File: src/rtl/complete_arbiter_pkg.sv
// Shared types and defaults for the complete-stage arbiter.
// Packet layout is shared with the FUs and passes through the arbiter untouched.
package complete_arbiter_pkg;

    localparam int NUM_FU_DEF = 4;
    localparam int CDB_W_DEF  = 2;

    typedef struct packed {
        logic        valid;
        logic        halt;
        logic        take_branch;
        logic [31:0] target_pc;
        logic [31:0] dest_value;
        logic [4:0]  rob_idx;
        logic        rd_mem;
        logic        wr_mem;
    } FU_COMPLETE_PACKET;

    typedef FU_COMPLETE_PACKET CDB_PACKET;

    function automatic int ptr_w(input int n);
        return (n > 1) ? $clog2(n) : 1;
    endfunction

endpackage

File: src/rtl/complete_arbiter_if.sv
// FU-result / CDB bundle between the functional units and the complete arbiter.
// master = FU side (drives results, sees stalls and CDB), slave = arbiter.
interface complete_arbiter_if #(
    parameter int NUM_FU = complete_arbiter_pkg::NUM_FU_DEF,
    parameter int CDB_W  = complete_arbiter_pkg::CDB_W_DEF
) ();
    import complete_arbiter_pkg::*;

    localparam int CNT_W = $clog2(NUM_FU + 1);

    logic                             squash;
    logic              [NUM_FU-1:0]   fu_want_to_complete;
    FU_COMPLETE_PACKET [NUM_FU-1:0]   fu_packet_in;
    logic              [NUM_FU-1:0]   fu_stall;
    logic              [CDB_W-1:0]    cdb_valid;
    CDB_PACKET         [CDB_W-1:0]    cdb_packet_out;
    logic              [CNT_W-1:0]    pending_count;

    modport master (
        output squash, fu_want_to_complete, fu_packet_in,
        input  fu_stall, cdb_valid, cdb_packet_out, pending_count
    );

    modport slave (
        input  squash, fu_want_to_complete, fu_packet_in,
        output fu_stall, cdb_valid, cdb_packet_out, pending_count
    );

endinterface

File: src/rtl/complete_arbiter_rr_select.sv
// Circular multi-grant picker: up to CDB_W requests starting at start_ptr, lane k gets the k-th hit.
// Purely combinational, no backpressure of its own.
module rr_select #(
    parameter int NUM_FU = 4,
    parameter int CDB_W  = 2,
    parameter int PTR_W  = 2
) (
    input  logic [NUM_FU-1:0]             req,
    input  logic [PTR_W-1:0]              start_ptr,
    output logic [CDB_W-1:0][NUM_FU-1:0]  lane_grant,
    output logic [CDB_W-1:0]              lane_vld,
    output logic [PTR_W-1:0]              last_idx
);

    logic [NUM_FU-1:0] avail;
    logic [PTR_W-1:0]  idx;

    function automatic logic [PTR_W-1:0] scan_idx(input logic [PTR_W-1:0] base, input int off);
        logic [PTR_W:0] sum;
        sum = {1'b0, base} + (PTR_W+1)'(off);
        if (sum >= (PTR_W+1)'(NUM_FU)) begin
            sum = sum - (PTR_W+1)'(NUM_FU);
        end
        return sum[PTR_W-1:0];
    endfunction

    // Lanes fill in scan order, so the last granted slot is the highest lane's pick.
    always_comb begin
        lane_grant = '0;
        lane_vld   = '0;
        last_idx   = start_ptr;
        avail      = req;
        idx        = '0;
        for (int k = 0; k < CDB_W; k++) begin
            for (int off = 0; off < NUM_FU; off++) begin
                idx = scan_idx(start_ptr, off);
                if (!lane_vld[k] && avail[idx]) begin
                    lane_grant[k][idx] = 1'b1;
                    lane_vld[k]        = 1'b1;
                    avail[idx]         = 1'b0;
                    last_idx           = idx;
                end
            end
        end
    end

endmodule

File: src/rtl/complete_arbiter.sv
// One result slot per FU, round-robin onto CDB_W lanes; 1-cycle min latency, slot refills on grant.
// fu_stall[i] while slot i is held and not granted; squash drops slots and the cycle's inputs.
module complete_arbiter
    import complete_arbiter_pkg::*;
#(
    parameter int NUM_FU = NUM_FU_DEF,
    parameter int CDB_W  = CDB_W_DEF
) (
    input  logic              clock,
    input  logic              reset,
    complete_arbiter_if.slave bus
);

    localparam int PTR_W = ptr_w(NUM_FU);
    localparam int CNT_W = $clog2(NUM_FU + 1);

    logic              [NUM_FU-1:0]  slot_vld_q,  slot_vld_d;
    FU_COMPLETE_PACKET [NUM_FU-1:0]  slot_pkt_q,  slot_pkt_d;
    logic              [PTR_W-1:0]   rr_ptr_q,    rr_ptr_d;
    logic              [CNT_W-1:0]   pending_count_q, pending_count_d;

    logic [CDB_W-1:0][NUM_FU-1:0] lane_grant;
    logic [CDB_W-1:0]             lane_vld;
    logic [PTR_W-1:0]             last_idx;
    logic [NUM_FU-1:0]            slot_grant;
    CDB_PACKET [CDB_W-1:0]        cdb_pkt;

    rr_select #(
        .NUM_FU (NUM_FU),
        .CDB_W  (CDB_W),
        .PTR_W  (PTR_W)
    ) u_rr_select (
        .req        (slot_vld_q),
        .start_ptr  (rr_ptr_q),
        .lane_grant (lane_grant),
        .lane_vld   (lane_vld),
        .last_idx   (last_idx)
    );

    always_comb begin
        slot_grant = '0;
        cdb_pkt    = '0;
        for (int k = 0; k < CDB_W; k++) begin
            for (int i = 0; i < NUM_FU; i++) begin
                if (lane_grant[k][i]) begin
                    slot_grant[i] = 1'b1;
                    cdb_pkt[k]    = slot_pkt_q[i];
                end
            end
        end
    end

    // Outputs come from registered slots; only squash reaches them combinationally.
    assign bus.cdb_valid      = bus.squash ? '0 : lane_vld;
    assign bus.cdb_packet_out = cdb_pkt;
    assign bus.fu_stall       = bus.squash ? '0 : (slot_vld_q & ~slot_grant);
    assign bus.pending_count  = pending_count_q;

    always_comb begin
        slot_vld_d      = slot_vld_q;
        slot_pkt_d      = slot_pkt_q;
        rr_ptr_d        = rr_ptr_q;
        pending_count_d = '0;
        if (bus.squash) begin
            slot_vld_d = '0;
        end else begin
            for (int i = 0; i < NUM_FU; i++) begin
                if ((slot_grant[i] || !slot_vld_q[i]) && bus.fu_want_to_complete[i]) begin
                    slot_vld_d[i] = 1'b1;
                    slot_pkt_d[i] = bus.fu_packet_in[i];
                end else if (slot_grant[i]) begin
                    slot_vld_d[i] = 1'b0;
                end
            end
            if (|lane_vld) begin
                rr_ptr_d = (last_idx == PTR_W'(NUM_FU - 1)) ? '0 : last_idx + PTR_W'(1);
            end
        end
        for (int i = 0; i < NUM_FU; i++) begin
            pending_count_d = pending_count_d + CNT_W'(slot_vld_d[i]);
        end
    end

    always_ff @(posedge clock) begin
        if (!reset) begin
            slot_vld_q      <= '0;
            slot_pkt_q      <= '0;
            rr_ptr_q        <= '0;
            pending_count_q <= '0;
        end else begin
            slot_vld_q      <= slot_vld_d;
            slot_pkt_q      <= slot_pkt_d;
            rr_ptr_q        <= rr_ptr_d;
            pending_count_q <= pending_count_d;
        end
    end

endmodule
File: src/flat_wrapper.sv
// flat-port wrapper written by rule: the top's interface ports become plain ports
module complete_arbiter_flat import complete_arbiter_pkg::*;
#(
    parameter int NUM_FU = NUM_FU_DEF,
    parameter int CDB_W  = CDB_W_DEF
)
  (clock, reset, bus_squash, bus_fu_want_to_complete, bus_fu_packet_in, bus_fu_stall, bus_cdb_valid, bus_cdb_packet_out, bus_pending_count);
  complete_arbiter_if #(.NUM_FU(NUM_FU), .CDB_W(CDB_W)) bus_i ();
  input  logic clock;
  input  logic reset;
  input wire logic [$bits(bus_i.squash)-1:0] bus_squash;
  input wire logic [$bits(bus_i.fu_want_to_complete)-1:0] bus_fu_want_to_complete;
  input wire logic [$bits(bus_i.fu_packet_in)-1:0] bus_fu_packet_in;
  output wire logic [$bits(bus_i.fu_stall)-1:0] bus_fu_stall;
  output wire logic [$bits(bus_i.cdb_valid)-1:0] bus_cdb_valid;
  output wire logic [$bits(bus_i.cdb_packet_out)-1:0] bus_cdb_packet_out;
  output wire logic [$bits(bus_i.pending_count)-1:0] bus_pending_count;
  assign bus_i.squash = bus_squash;
  assign bus_i.fu_want_to_complete = bus_fu_want_to_complete;
  assign bus_i.fu_packet_in = bus_fu_packet_in;
  assign bus_fu_stall = bus_i.fu_stall;
  assign bus_cdb_valid = bus_i.cdb_valid;
  assign bus_cdb_packet_out = bus_i.cdb_packet_out;
  assign bus_pending_count = bus_i.pending_count;
  complete_arbiter #(.NUM_FU(NUM_FU), .CDB_W(CDB_W)) u_core (.clock(clock), .reset(reset), .bus(bus_i));
endmodule
File: config.mk
export PLATFORM = asap7
export DESIGN_NAME = complete_arbiter_flat
export DESIGN_NICKNAME = d
export VERILOG_FILES = /design/src/rtl/complete_arbiter_pkg.sv /design/src/rtl/complete_arbiter_if.sv /design/src/rtl/complete_arbiter_rr_select.sv /design/src/rtl/complete_arbiter.sv /design/src/flat_wrapper.sv
export SDC_FILE = /design/constraint.sdc
export NUM_CORES = 1
export LEC_CHECK = 0
export ABC_AREA = 1
export BUFFER_PORTS_ARGS = -buffer_cell BUFx2_ASAP7_75t_R
export CAP_MARGIN = 20
export CORE_MARGIN = 1.2
export CORE_UTILIZATION = 40
export CORNER = BC
export DETAILED_ROUTE_END_ITERATION = 8
export PLACE_DENSITY = 0.59
export SYNTH_ARGS = -nofsm -noshare
export SYNTH_HDL_FRONTEND = slang
export SYNTH_SLANG_ARGS = --single-unit
export TNS_END_PERCENT = 20
File: constraint.sdc
# times in ps, capacitances in fF
create_clock -name clock -period 500 [get_ports clock]
set_input_delay 25 -clock clock [delete_from_list [all_inputs] [get_ports clock]]
set_output_delay 25 -clock clock [all_outputs]
set_load 10 [all_outputs]
==> reports/qor.json, run 1 <==
{
  "layout.cells.most_common_list": "BUFx2 (1328), AOI21x1 (339), INVx1 (316)",
  "worst_hold_slack_ps": 3.624,
  "postSynthCellCount": 2054,
  "hold_path_depth": 5,
  "die_h_microns": 27.68,
  "worst-r2r-setup-slack_ps": -17,
  "routed_wirelength_microns": 8723,
  "ys_warn_count": 1,
  "worst-slew-pin-transition_ps": 263.6,
  "layout_commonest_cell": "BUFx2",
  "pwr-share-comb_pct": 46.6,
  "area_growth_syn_to_layout_pct": 45.40,
  "crit_end": "u_core.slot_pkt_q[262]$_SDFFE_PN0P_",
  "critical_path.n_buffers_inverters": 7,
  "detail-route-antenna-nets": 0,
  "worstPathArrival_ps": 573,
  "power.sequential.fraction_pct": 31.2,
  "timing.critical_path.from_type": "flop",
  "layout_setup_ws_ps": -16.64,
  "layout_worst_path_cycle_share_pct": 103.3,
  "grt_start_max_net_pins": 77,
  "global_route_wire_length_before_repair_microns": 12370,
  "detail_route.wl_per_cell_microns": 2.409,
  "timing.critical_path.required_ps": 556,
  "pwr_density_cell_nw_per_um2": 9504,
  "grt_use_total_pct": 12.79,
  "outcome": "finished with violations",
  "nets": 3681,
  "timing.final.setup_violations": 33,
  "power_switching_share_pct": 40.17,
  "floorplan.die.width_microns": 27.68,
  "clock_network_latency_to_the_later_pin_of_the_worst_skew_pair_ps": 69,
  "timing.critical_path.fanout_max": 76,
  "root_buf_cell": "BUFx8",
  "finalWorstPathRequiredPeriod_ps": 516.6,
  "cts_made_buffers": 19,
  "clk_pin_slew_worst_paths_ps": 16,
  "synth_area_sq_um": 255.5,
  "netlist-cell-type-count": 33,
  "clock_tree.htree_level_count": 1,
  "cpPeakStageDelay_ps": 49,
  "final_layout_size_suffix_gt1_share_pct": 57.97,
  "cell_class_contributing_the_biggest_share_of_worst_path_delay": "buffers and inverters",
  "finalClockSkew_ps": 7.740,
  "static-leakage-power_nw": 231.5,
  "drtIter0Drc": 464,
  "cts.sink_count": 305,
  "slew_violations": 0,
  "timing.hold.worst.start": "bus_fu_packet_in[87]",
  "grt.overflow.total": 0,
  "critical-path-top-cell-by-count": "NOR2x2",
  "die_area_sq_um": 765.9,
  "worstSetupStartpoint": "u_core.rr_ptr_q[1]$_SDFFE_PN0P_",
  "port_buffers": 459,
  "timing.critical_path.cells": "BUFx6f, NOR2x2, INVx2, OAI22x1, NOR2x2, INVx2, AOI21x1, INVx1, NOR2x1, NOR2x1, OAI21x1, NOR2x2, NAND2x1, NAND2x2, BUFx12f, OAI21x1, BUFx24, AOI21x1, OA21x2, BUFx2",
  "class_of_the_tightest_hold_or_removal_check": "primary input to flop",
  "place.detailed.hpwl_microns": 5709,
  "max-slew-margin-rel_pct": 17.63,
  "gpl.final_weighted_congestion": 0.5933,
  "violations": "negative setup slack",
  "grt_pass1_vias": 22035,
  "timing_hold_violations_final": 0,
  "power_switching_mw": 1.419,
  "crit_cells": 20,
  "cell_internal_pwr_mw": 2.112,
  "clock_power_share_pct": 22.3,
  "timing.critical_path.to_type": "flop",
  "cts_tree": "built",
  "yosysSeqAreaShare_pct": 34.80,
  "floorplan.rows": 93,
  "max-cap-violations": 0,
  "postSynthRegisterBits": 305,
  "tns_setup_ps": -247.6,
  "r2r-end": "u_core.slot_pkt_q[262]$_SDFFE_PN0P_",
  "maxClockFrequency_ghz": 1.936,
  "detail_route.first_pass.iterations": 4,
  "pin_count": 460,
  "m4_routed_length_microns": 1013,
  "max-vdd-ir-drop_mv": 4.394,
  "detailroute.wirelength.m3_microns": 4206,
  "antenna-diode-count": 0,
  "cts-root-to-sink-buffers": 3,
  "crit-reg2reg-launch": "u_core.rr_ptr_q[1]$_SDFFE_PN0P_",
  "synth.net_count": 2358,
  "start_util_pct": 40.36,
  "drc": 0,
  "rsz_0062_raised_after_global_routing": "yes",
  "cp_slowest_cell": "DFFHQNx2",
  "wirelength_m2_microns": 3127,
  "category_of_the_most_critical_setup_path": "flop to flop",
  "routed_via_density": 6.925,
  "core-area_sq_um": 633.2,
  "worstRegToRegCells": 20,
  "num_vias": 25074,
  "synth.avg_cell_area_sq_um": 0.1244
}
[sequential cells by signal, summed over array words and instances, names as in the netlist]
register / cells
u_core.slot_pkt_q: 296
u_core.slot_vld_q: 4
u_core.bus.pending_count: 3
u_core.rr_ptr_q: 2
[cells in the mapped netlist]
cell | n | area, sq um
AND2x2 | 57 | 4.986
AND3x1 | 3 | 0.2624
AO21x1 | 84 | 7.348
AO221x1 | 75 | 10.94
AO22x1 | 95 | 12.47
AOI21x1 | 339 | 39.54
AOI22x1 | 1 | 0.1458
BUFx2 | 102 | 7.436
BUFx3 | 44 | 3.849
BUFx4 | 6 | 0.6124
BUFx4f | 7 | 0.8165
BUFx6f | 12 | 1.750
DFFHQNx1 | 305 | 88.94
FAx1 | 1 | 0.2041
INVx1 | 319 | 13.95
INVx2 | 3 | 0.1750
INVx3 | 1 | 0.07290
INVx4 | 2 | 0.1750
INVx5 | 1 | 0.1021
NAND2x1 | 23 | 2.012
NAND2x2 | 11 | 1.604
NAND3x1 | 8 | 1.283
NAND3x2 | 1 | 0.2916
NOR2x1 | 123 | 10.76
NOR2x2 | 9 | 1.312
NOR3x1 | 10 | 1.604
OA211x2 | 1 | 0.1166
OA21x2 | 303 | 30.92
OAI21x1 | 50 | 5.832
OAI22x1 | 12 | 1.750
OR2x2 | 40 | 3.499
OR4x1 | 3 | 0.3062
XOR2x2 | 3 | 0.4811
[power by group through the flow]
| stage | sequential, mW | combinational, mW | clock [mW] |
|---|---|---|---|
| after floorplan | 1.12 | 1.09 | 0 |
| after global placement | 1.13 | 1.36 | 0 |
| after detailed placement | 1.13 | 1.36 | 0 |
| after CTS | 1.10 | 1.53 | 0.792 |
| after global routing | 1.10 | 1.70 | 0.819 |
| final | 1.10 | 1.64 | 0.787 |
[worst min-delay path by stage]
stage / endpoint / slack [ps]
2_1_floorplan: u_core.slot_pkt_q[100]$_SDFFE_PN0P_ / 31
3_3_place_gp: u_core.slot_pkt_q[209]$_SDFFE_PN0P_ / 42
3_5_place_dp: u_core.slot_pkt_q[213]$_SDFFE_PN0P_ / 42
4_1_cts: u_core.slot_pkt_q[188]$_SDFFE_PN0P_ / -32
5_1_grt: u_core.slot_pkt_q[177]$_SDFFE_PN0P_ / 0.1
6_report: u_core.slot_pkt_q[87]$_SDFFE_PN0P_ / 4
[metrics by stage]
step                util (%)  setup slack, ps  total power, mW  instance area, sq um  std cells
global route           58.68           -20.50            3.618                 371.6       3621
detailed placement     45.71           -11.44            2.490                 289.5       2639
finish                 58.68           -16.64            3.531                 371.6       3621
floorplan                  -            20.00            2.205                 255.5       2054
global placement       45.66           -1.928            2.490                 289.2       2638
CTS                    54.08          -0.3010            3.426                 342.5       3244
[per-layer routing]
layer | global-route usage (%) | vias to the layer above
M1 | - | 9564
M2 | 29.47 | 13329
M3 | 26.10 | 1808
M4 | 3.538 | 363
M5 | 3.068 | 8
M6 | 0 | 2
M7 | 0 | -
[cells by family after synthesis]
| logic type | after synthesis | share of synthesized area (%) |
|---|---|---|
| XOR/XNOR | 3 | 0.1883 |
| AND/OR/NAND/NOR | 288 | 10.93 |
| buffers and inverters | 497 | 11.33 |
| flip-flops | 305 | 34.80 |
| AO/OA/AOI/OAI | 960 | 42.68 |
| adder cells (fa/ha/maj) | 1 | 0.07988 |
[final cells by class]
| class | instances | area, sq um |
|---|---|---|
| sequential | 305 | 89.00 |
| clock buffer | 31 | 7.786 |
| timing repair buffer | 1472 | 114.2 |
| inverter | 326 | 14.57 |
| multi-input combinational | 1253 | 138.9 |
| clock inverter | 1 | 0.3208 |
| fill | 3293 | 261.7 |
| tap | 233 | 6.794 |
[tightest hold or removal path, stage by stage]
cell,delay [ps]
BUFx2,10
BUFx2,12
BUFx2,12
OA21x2,15
BUFx2,12
[repair_timing]
item | in CTS | in global routing
endpoints found under the setup margin | 76 | 93
endpoints found under the hold margin | 304 | 126
pin swaps | 22 | 25
setup buffers | 28 | 17
hold buffers | 543 | 359
resized for setup | 86 | 42
cloned | 2 | 2
(Power assumes the default switching activity.)
==> run 2: changes to the inputs <==
- clock period: 500 -> 518 ps (I/O delays scaled with it)
==> run 2 against run 1 <==
Compared with the run above: the run now ends clean; final area about the same; final cell count increased by 0.22%; count of clock-buffer cells in the layout decreased by 6; clock power shrank 10%; worst hold slack worse by 1.7 ps; sequential power is 4% lower; largest cell class unchanged; register-to-register slack improved by 34 ps; clock skew is 0.56 ps higher.
==> reports/qor.json, run 2 (synthesis gave the netlist of run 1 again) <==
{
  "grt.overflow.total": {"value": 0, "change": "unchanged"},
  "drc": {"value": 0, "change": "unchanged"},
  "detail_route.first_pass.iterations": {"value": 4, "change": "unchanged"},
  "floorplan.rows": {"value": 93, "change": "unchanged"},
  "num_vias": {"value": 25142, "change": "was 25074"},
  "die_h": {"value": 27.68, "unit": "microns", "change": "unchanged"},
  "slew_violations": {"value": 0, "change": "unchanged"},
  "clock_power_share": {"value": 21.1, "unit": "%", "change": "was 22.3%"},
  "m4_routed_length": {"value": 1007, "unit": "microns", "change": "was 1013 microns"},
  "worst-slew-pin-transition": {"value": 137.7, "unit": "ps", "change": "was 263.6 ps"},
  "outcome": {"value": "finished clean", "change": "was finished with violations"},
  "wirelength_m2": {"value": 3159, "unit": "microns", "change": "was 3127 microns"},
  "dp_worst_setup_slack": {"value": -6.117, "unit": "ps", "change": "was -11.44 ps"},
  "placed_area": {"value": 288.2, "unit": "sq um", "change": "was 289.5 sq um"},
  "grt_pass1_vias": {"value": 21828, "change": "was 22035"},
  "final_cell_area": {"value": 371.4, "unit": "sq um", "change": "was 371.6 sq um"},
  "timing.final.setup_violations": {"value": 0, "change": "was 33"},
  "timing.critical_path.from_type": {"value": "flop", "change": "unchanged"},
  "top_register": {"value": "u_core.slot_pkt_q", "change": "unchanged"},
  "root_buf_cell": {"value": "BUFx8", "change": "unchanged"},
  "worstPathArrival": {"value": 484, "unit": "ps", "change": "was 573 ps"},
  "routed_wirelength": {"value": 8795, "unit": "microns", "change": "was 8723 microns"},
  "cell_class_contributing_the_biggest_share_of_worst_path_delay": {"value": "simple AND/OR/NAND/NOR gates", "change": "was buffers and inverters"},
  "end_point_of_the_worst_hold_path": {"value": "u_core.slot_pkt_q[6]$_SDFFE_PN0P_", "change": "was u_core.slot_pkt_q[87]$_SDFFE_PN0P_"},
  "port_buffers": {"value": 459, "change": "unchanged"},
  "power_switching_share": {"value": 41.09, "unit": "%", "change": "was 40.17%"},
  "nets": {"value": 3690, "change": "was 3681"},
  "category_of_the_most_critical_setup_path": {"value": "flop to primary output", "change": "was flop to flop"},
  "cts_made_buffers": {"value": 18, "change": "was 19"},
  "max-cap-violations": {"value": 0, "change": "unchanged"},
  "cell_internal_pwr": {"value": 1.973, "unit": "mW", "change": "was 2.112 mW"},
  "max-vdd-ir-drop": {"value": 2.883, "unit": "mV", "change": "was 4.394 mV"},
  "grt_start_max_net_pins": {"value": 77, "change": "unchanged"},
  "crit-reg2reg-launch": {"value": "u_core.rr_ptr_q[1]$_SDFFE_PN0P_", "change": "unchanged"},
  "detailroute.wirelength.m3": {"value": 4258, "unit": "microns", "change": "was 4206 microns"},
  "finalWorstPathRequiredPeriod_ps": 509.8,
  "layout.cells.most_common_list": {"value": "BUFx2 (1331), AOI21x1 (339), INVx1 (316)", "change": "was BUFx2 (1328), AOI21x1 (339), INVx1 (316)"},
  "drtIter0Drc": {"value": 420, "change": "was 464"},
  "start_util": {"value": 40.36, "unit": "%", "change": "unchanged"},
  "clock_tree.htree_level_count": {"value": 1, "change": "unchanged"},
  "layout_commonest_cell": {"value": "BUFx2", "change": "unchanged"},
  "worst-r2r-setup-slack": {"value": 17, "unit": "ps", "change": "was -17 ps"},
  "timing_hold_violations_final": {"value": 0, "change": "unchanged"},
  "antenna-diode-count": {"value": 0, "change": "unchanged"},
  "class_of_the_tightest_hold_or_removal_check": {"value": "primary input to flop", "change": "unchanged"},
  "fill_cell_count": {"value": 3390, "change": "was 3293"},
  "cts-root-to-sink-buffers": {"value": 3, "change": "unchanged"},
  "global_route_wire_length_before_repair": {"value": 12420, "unit": "microns", "change": "was 12370 microns"},
  "timing.critical_path.cells": {"value": "BUFx6f, BUFx3, NAND2x2, NOR2x1, NOR2x1, NAND2x2, NOR2x2, BUFx3, NAND3x1, NAND2x1, OAI21x1, NOR2x1, OAI21x1, NOR2x2, BUFx6f, NAND2x2, BUFx6f, NAND2x2, BUFx6f, AO22x1, NOR2x1, OAI21x1, BUFx2", "change": "was BUFx6f, NOR2x2, INVx2, OAI22x1, NOR2x2, INVx2, AOI21x1, INVx1, NOR2x1, NOR2x1, OAI21x1, NOR2x2, NAND2x1, NAND2x2, BUFx12f, OAI21x1, BUFx24, AOI21x1, OA21x2, BUFx2"},
  "cpPeakStageDelay": {"value": 52, "unit": "ps", "change": "was 49 ps"},
  "pwr_density_cell": {"value": 9015, "unit": "nW/um^2", "change": "was 9504 nW/um^2"},
  "timing.critical_path.to_type": {"value": "primary output", "change": "was flop"},
  "cts.sink_count": {"value": 305, "change": "unchanged"},
  "cp_slowest_cell": {"value": "DFFHQNx2", "change": "unchanged"},
  "max-slew-margin-rel": {"value": 56.96, "unit": "%", "change": "was 17.63%"},
  "die_area": {"value": 765.9, "unit": "sq um", "change": "unchanged"},
  "r2r-end": {"value": "u_core.bus.pending_count[0]$_SDFF_PN0_", "change": "was u_core.slot_pkt_q[262]$_SDFFE_PN0P_"},
  "worst_hold_slack": {"value": 1.957, "unit": "ps", "change": "was 3.624 ps"},
  "static-leakage-power": {"value": 230.0, "unit": "nW", "change": "was 231.5 nW"},
  "layout_setup_ws": {"value": 8.222, "unit": "ps", "change": "was -16.64 ps"},
  "power_switching": {"value": 1.376, "unit": "mW", "change": "was 1.419 mW"},
  "grt_use_total": {"value": 12.93, "unit": "%", "change": "was 12.79%"},
  "finalClockSkew": {"value": 8.304, "unit": "ps", "change": "was 7.740 ps"},
  "finish.cell_count_without_fillers": {"value": 3629, "change": "was 3621"},
  "core-area": {"value": 633.2, "unit": "sq um", "change": "unchanged"},
  "maxClockFrequency_ghz": 1.962,
  "area_growth_syn_to_layout": {"value": 45.35, "unit": "%", "change": "was 45.40%"},
  "cts_tree": {"value": "built", "change": "unchanged"},
  "pwr-share-comb": {"value": 47.2, "unit": "%", "change": "was 46.6%"},
  "timing.critical_path.fanout_max": {"value": 7, "change": "was 76"},
  "timing.hold.worst.start": {"value": "bus_fu_packet_in[6]", "change": "was bus_fu_packet_in[87]"},
  "routed_via_density": {"value": 6.928, "change": "was 6.925"},
  "dp.cells": {"value": 2631, "change": "was 2639"},
  "final_layout_size_suffix_gt1_share": {"value": 57.77, "unit": "%", "change": "was 57.97%"},
  "hold_path_depth": {"value": 5, "change": "unchanged"},
  "timing.critical_path.required": {"value": 492, "unit": "ps", "change": "was 556 ps"},
  "largest_register_ffs": {"value": 296, "change": "unchanged"},
  "place.detailed.hpwl": {"value": 5685, "unit": "microns", "change": "was 5709 microns"},
  "tns_setup": {"value": 0, "unit": "ps", "change": "was -247.6 ps"},
  "clk_pin_slew_worst_paths": {"value": 18, "unit": "ps", "change": "was 16 ps"},
  "worstRegToRegCells": {"value": 28, "change": "was 20"},
  "detail_route.wl_per_cell": {"value": 2.424, "unit": "microns", "change": "was 2.409 microns"},
  "clock_network_latency_to_the_later_pin_of_the_worst_skew_pair": {"value": 71, "unit": "ps", "change": "was 69 ps"},
  "rsz_0062_raised_after_global_routing": {"value": "yes", "change": "unchanged"},
  "gpl.final_weighted_congestion": {"value": 0.5804, "change": "was 0.5933"},
  "power.sequential.fraction": {"value": 31.7, "unit": "%", "change": "was 31.2%"},
  "floorplan.die.width": {"value": 27.68, "unit": "microns", "change": "unchanged"},
  "layout_worst_path_cycle_share_pct": 98.41,
  "pin_count": {"value": 460, "change": "unchanged"},
  "detail-route-antenna-nets": {"value": 0, "change": "unchanged"},
  "critical_path.n_buffers_inverters": {"value": 7, "change": "unchanged"}
}
[run 2: worst max path at each step]
| stage | start | endpoint | slack, ps | cells after the start |
|---|---|---|---|---|
| after floorplan | u_core.rr_ptr_q[1]$_SDFFE_PN0P_ | u_core.bus.pending_count[1]$_SDFF_PN0_ | 38 | 23 |
| after detailed placement | u_core.rr_ptr_q[1]$_SDFFE_PN0P_ | u_core.bus.pending_count[1]$_SDFF_PN0_ | -6 | 22 |
| after global routing | u_core.rr_ptr_q[1]$_SDFFE_PN0P_ | bus_cdb_packet_out[78] | -5 | 20 |
| after global placement | u_core.rr_ptr_q[1]$_SDFFE_PN0P_ | u_core.bus.pending_count[1]$_SDFF_PN0_ | -4 | 22 |
| after CTS | u_core.rr_ptr_q[0]$_SDFFE_PN0P_ | bus_cdb_packet_out[124] | 1 | 21 |
| final | u_core.rr_ptr_q[1]$_SDFFE_PN0P_ | bus_cdb_packet_out[140] | 8 | 23 |
[run 2: power by group through the flow]
| stage | sequential [mW] | clock (mW) | combinational (mW) |
|---|---|---|---|
| after CTS | 1.06 | 0.708 | 1.45 |
| final | 1.06 | 0.705 | 1.58 |
| after global routing | 1.07 | 0.731 | 1.63 |
| after detailed placement | 1.09 | 0 | 1.31 |
| after floorplan | 1.08 | 0 | 1.05 |
| after global placement | 1.09 | 0 | 1.31 |
[run 2: area by class of cell]
type | count | area (sq um) | share of cell area [%]
tap | 233 | 6.794 | 1.829
timing repair buffer | 1477 | 113.1 | 30.46
sequential | 305 | 88.98 | 23.96
multi-input combinational | 1258 | 140.5 | 37.82
clock inverter | 5 | 0.6998 | 0.1884
clock buffer | 25 | 6.576 | 1.770
inverter | 326 | 14.77 | 3.976
[run 2: routing by layer]
metal  global-route usage [%]  vias up  share of wire [%]
M7                          0        -                  0
M2                      29.85    13400                 36
M5                      2.954        2                4.2
M6                          0        0              0.011
M4                      3.458      365                 11
M3                      26.57     1788                 48
M1                          -     9587                  -
[run 2: through the flow]
stage,utilization (%),power (mW)
floorplan,-,2.129
global route,58.66,3.428
finish,58.66,3.349
CTS,53.53,3.218
detailed placement,45.52,2.399
global placement,45.47,2.397
[run 2: tightest hold or removal path: cells and delay by family]
kind	cells	cell delay [ps]
buf+inv	4	46
compound gates	1	15
[run 2: repair_timing]
item,CTS,global route
gates resized for setup,18,101
pin swaps,14,37
setup buffers,28,21
gates cloned,6,0
setup endpoints to repair,75,77
hold buffers,540,373
endpoints found under the hold margin,304,136
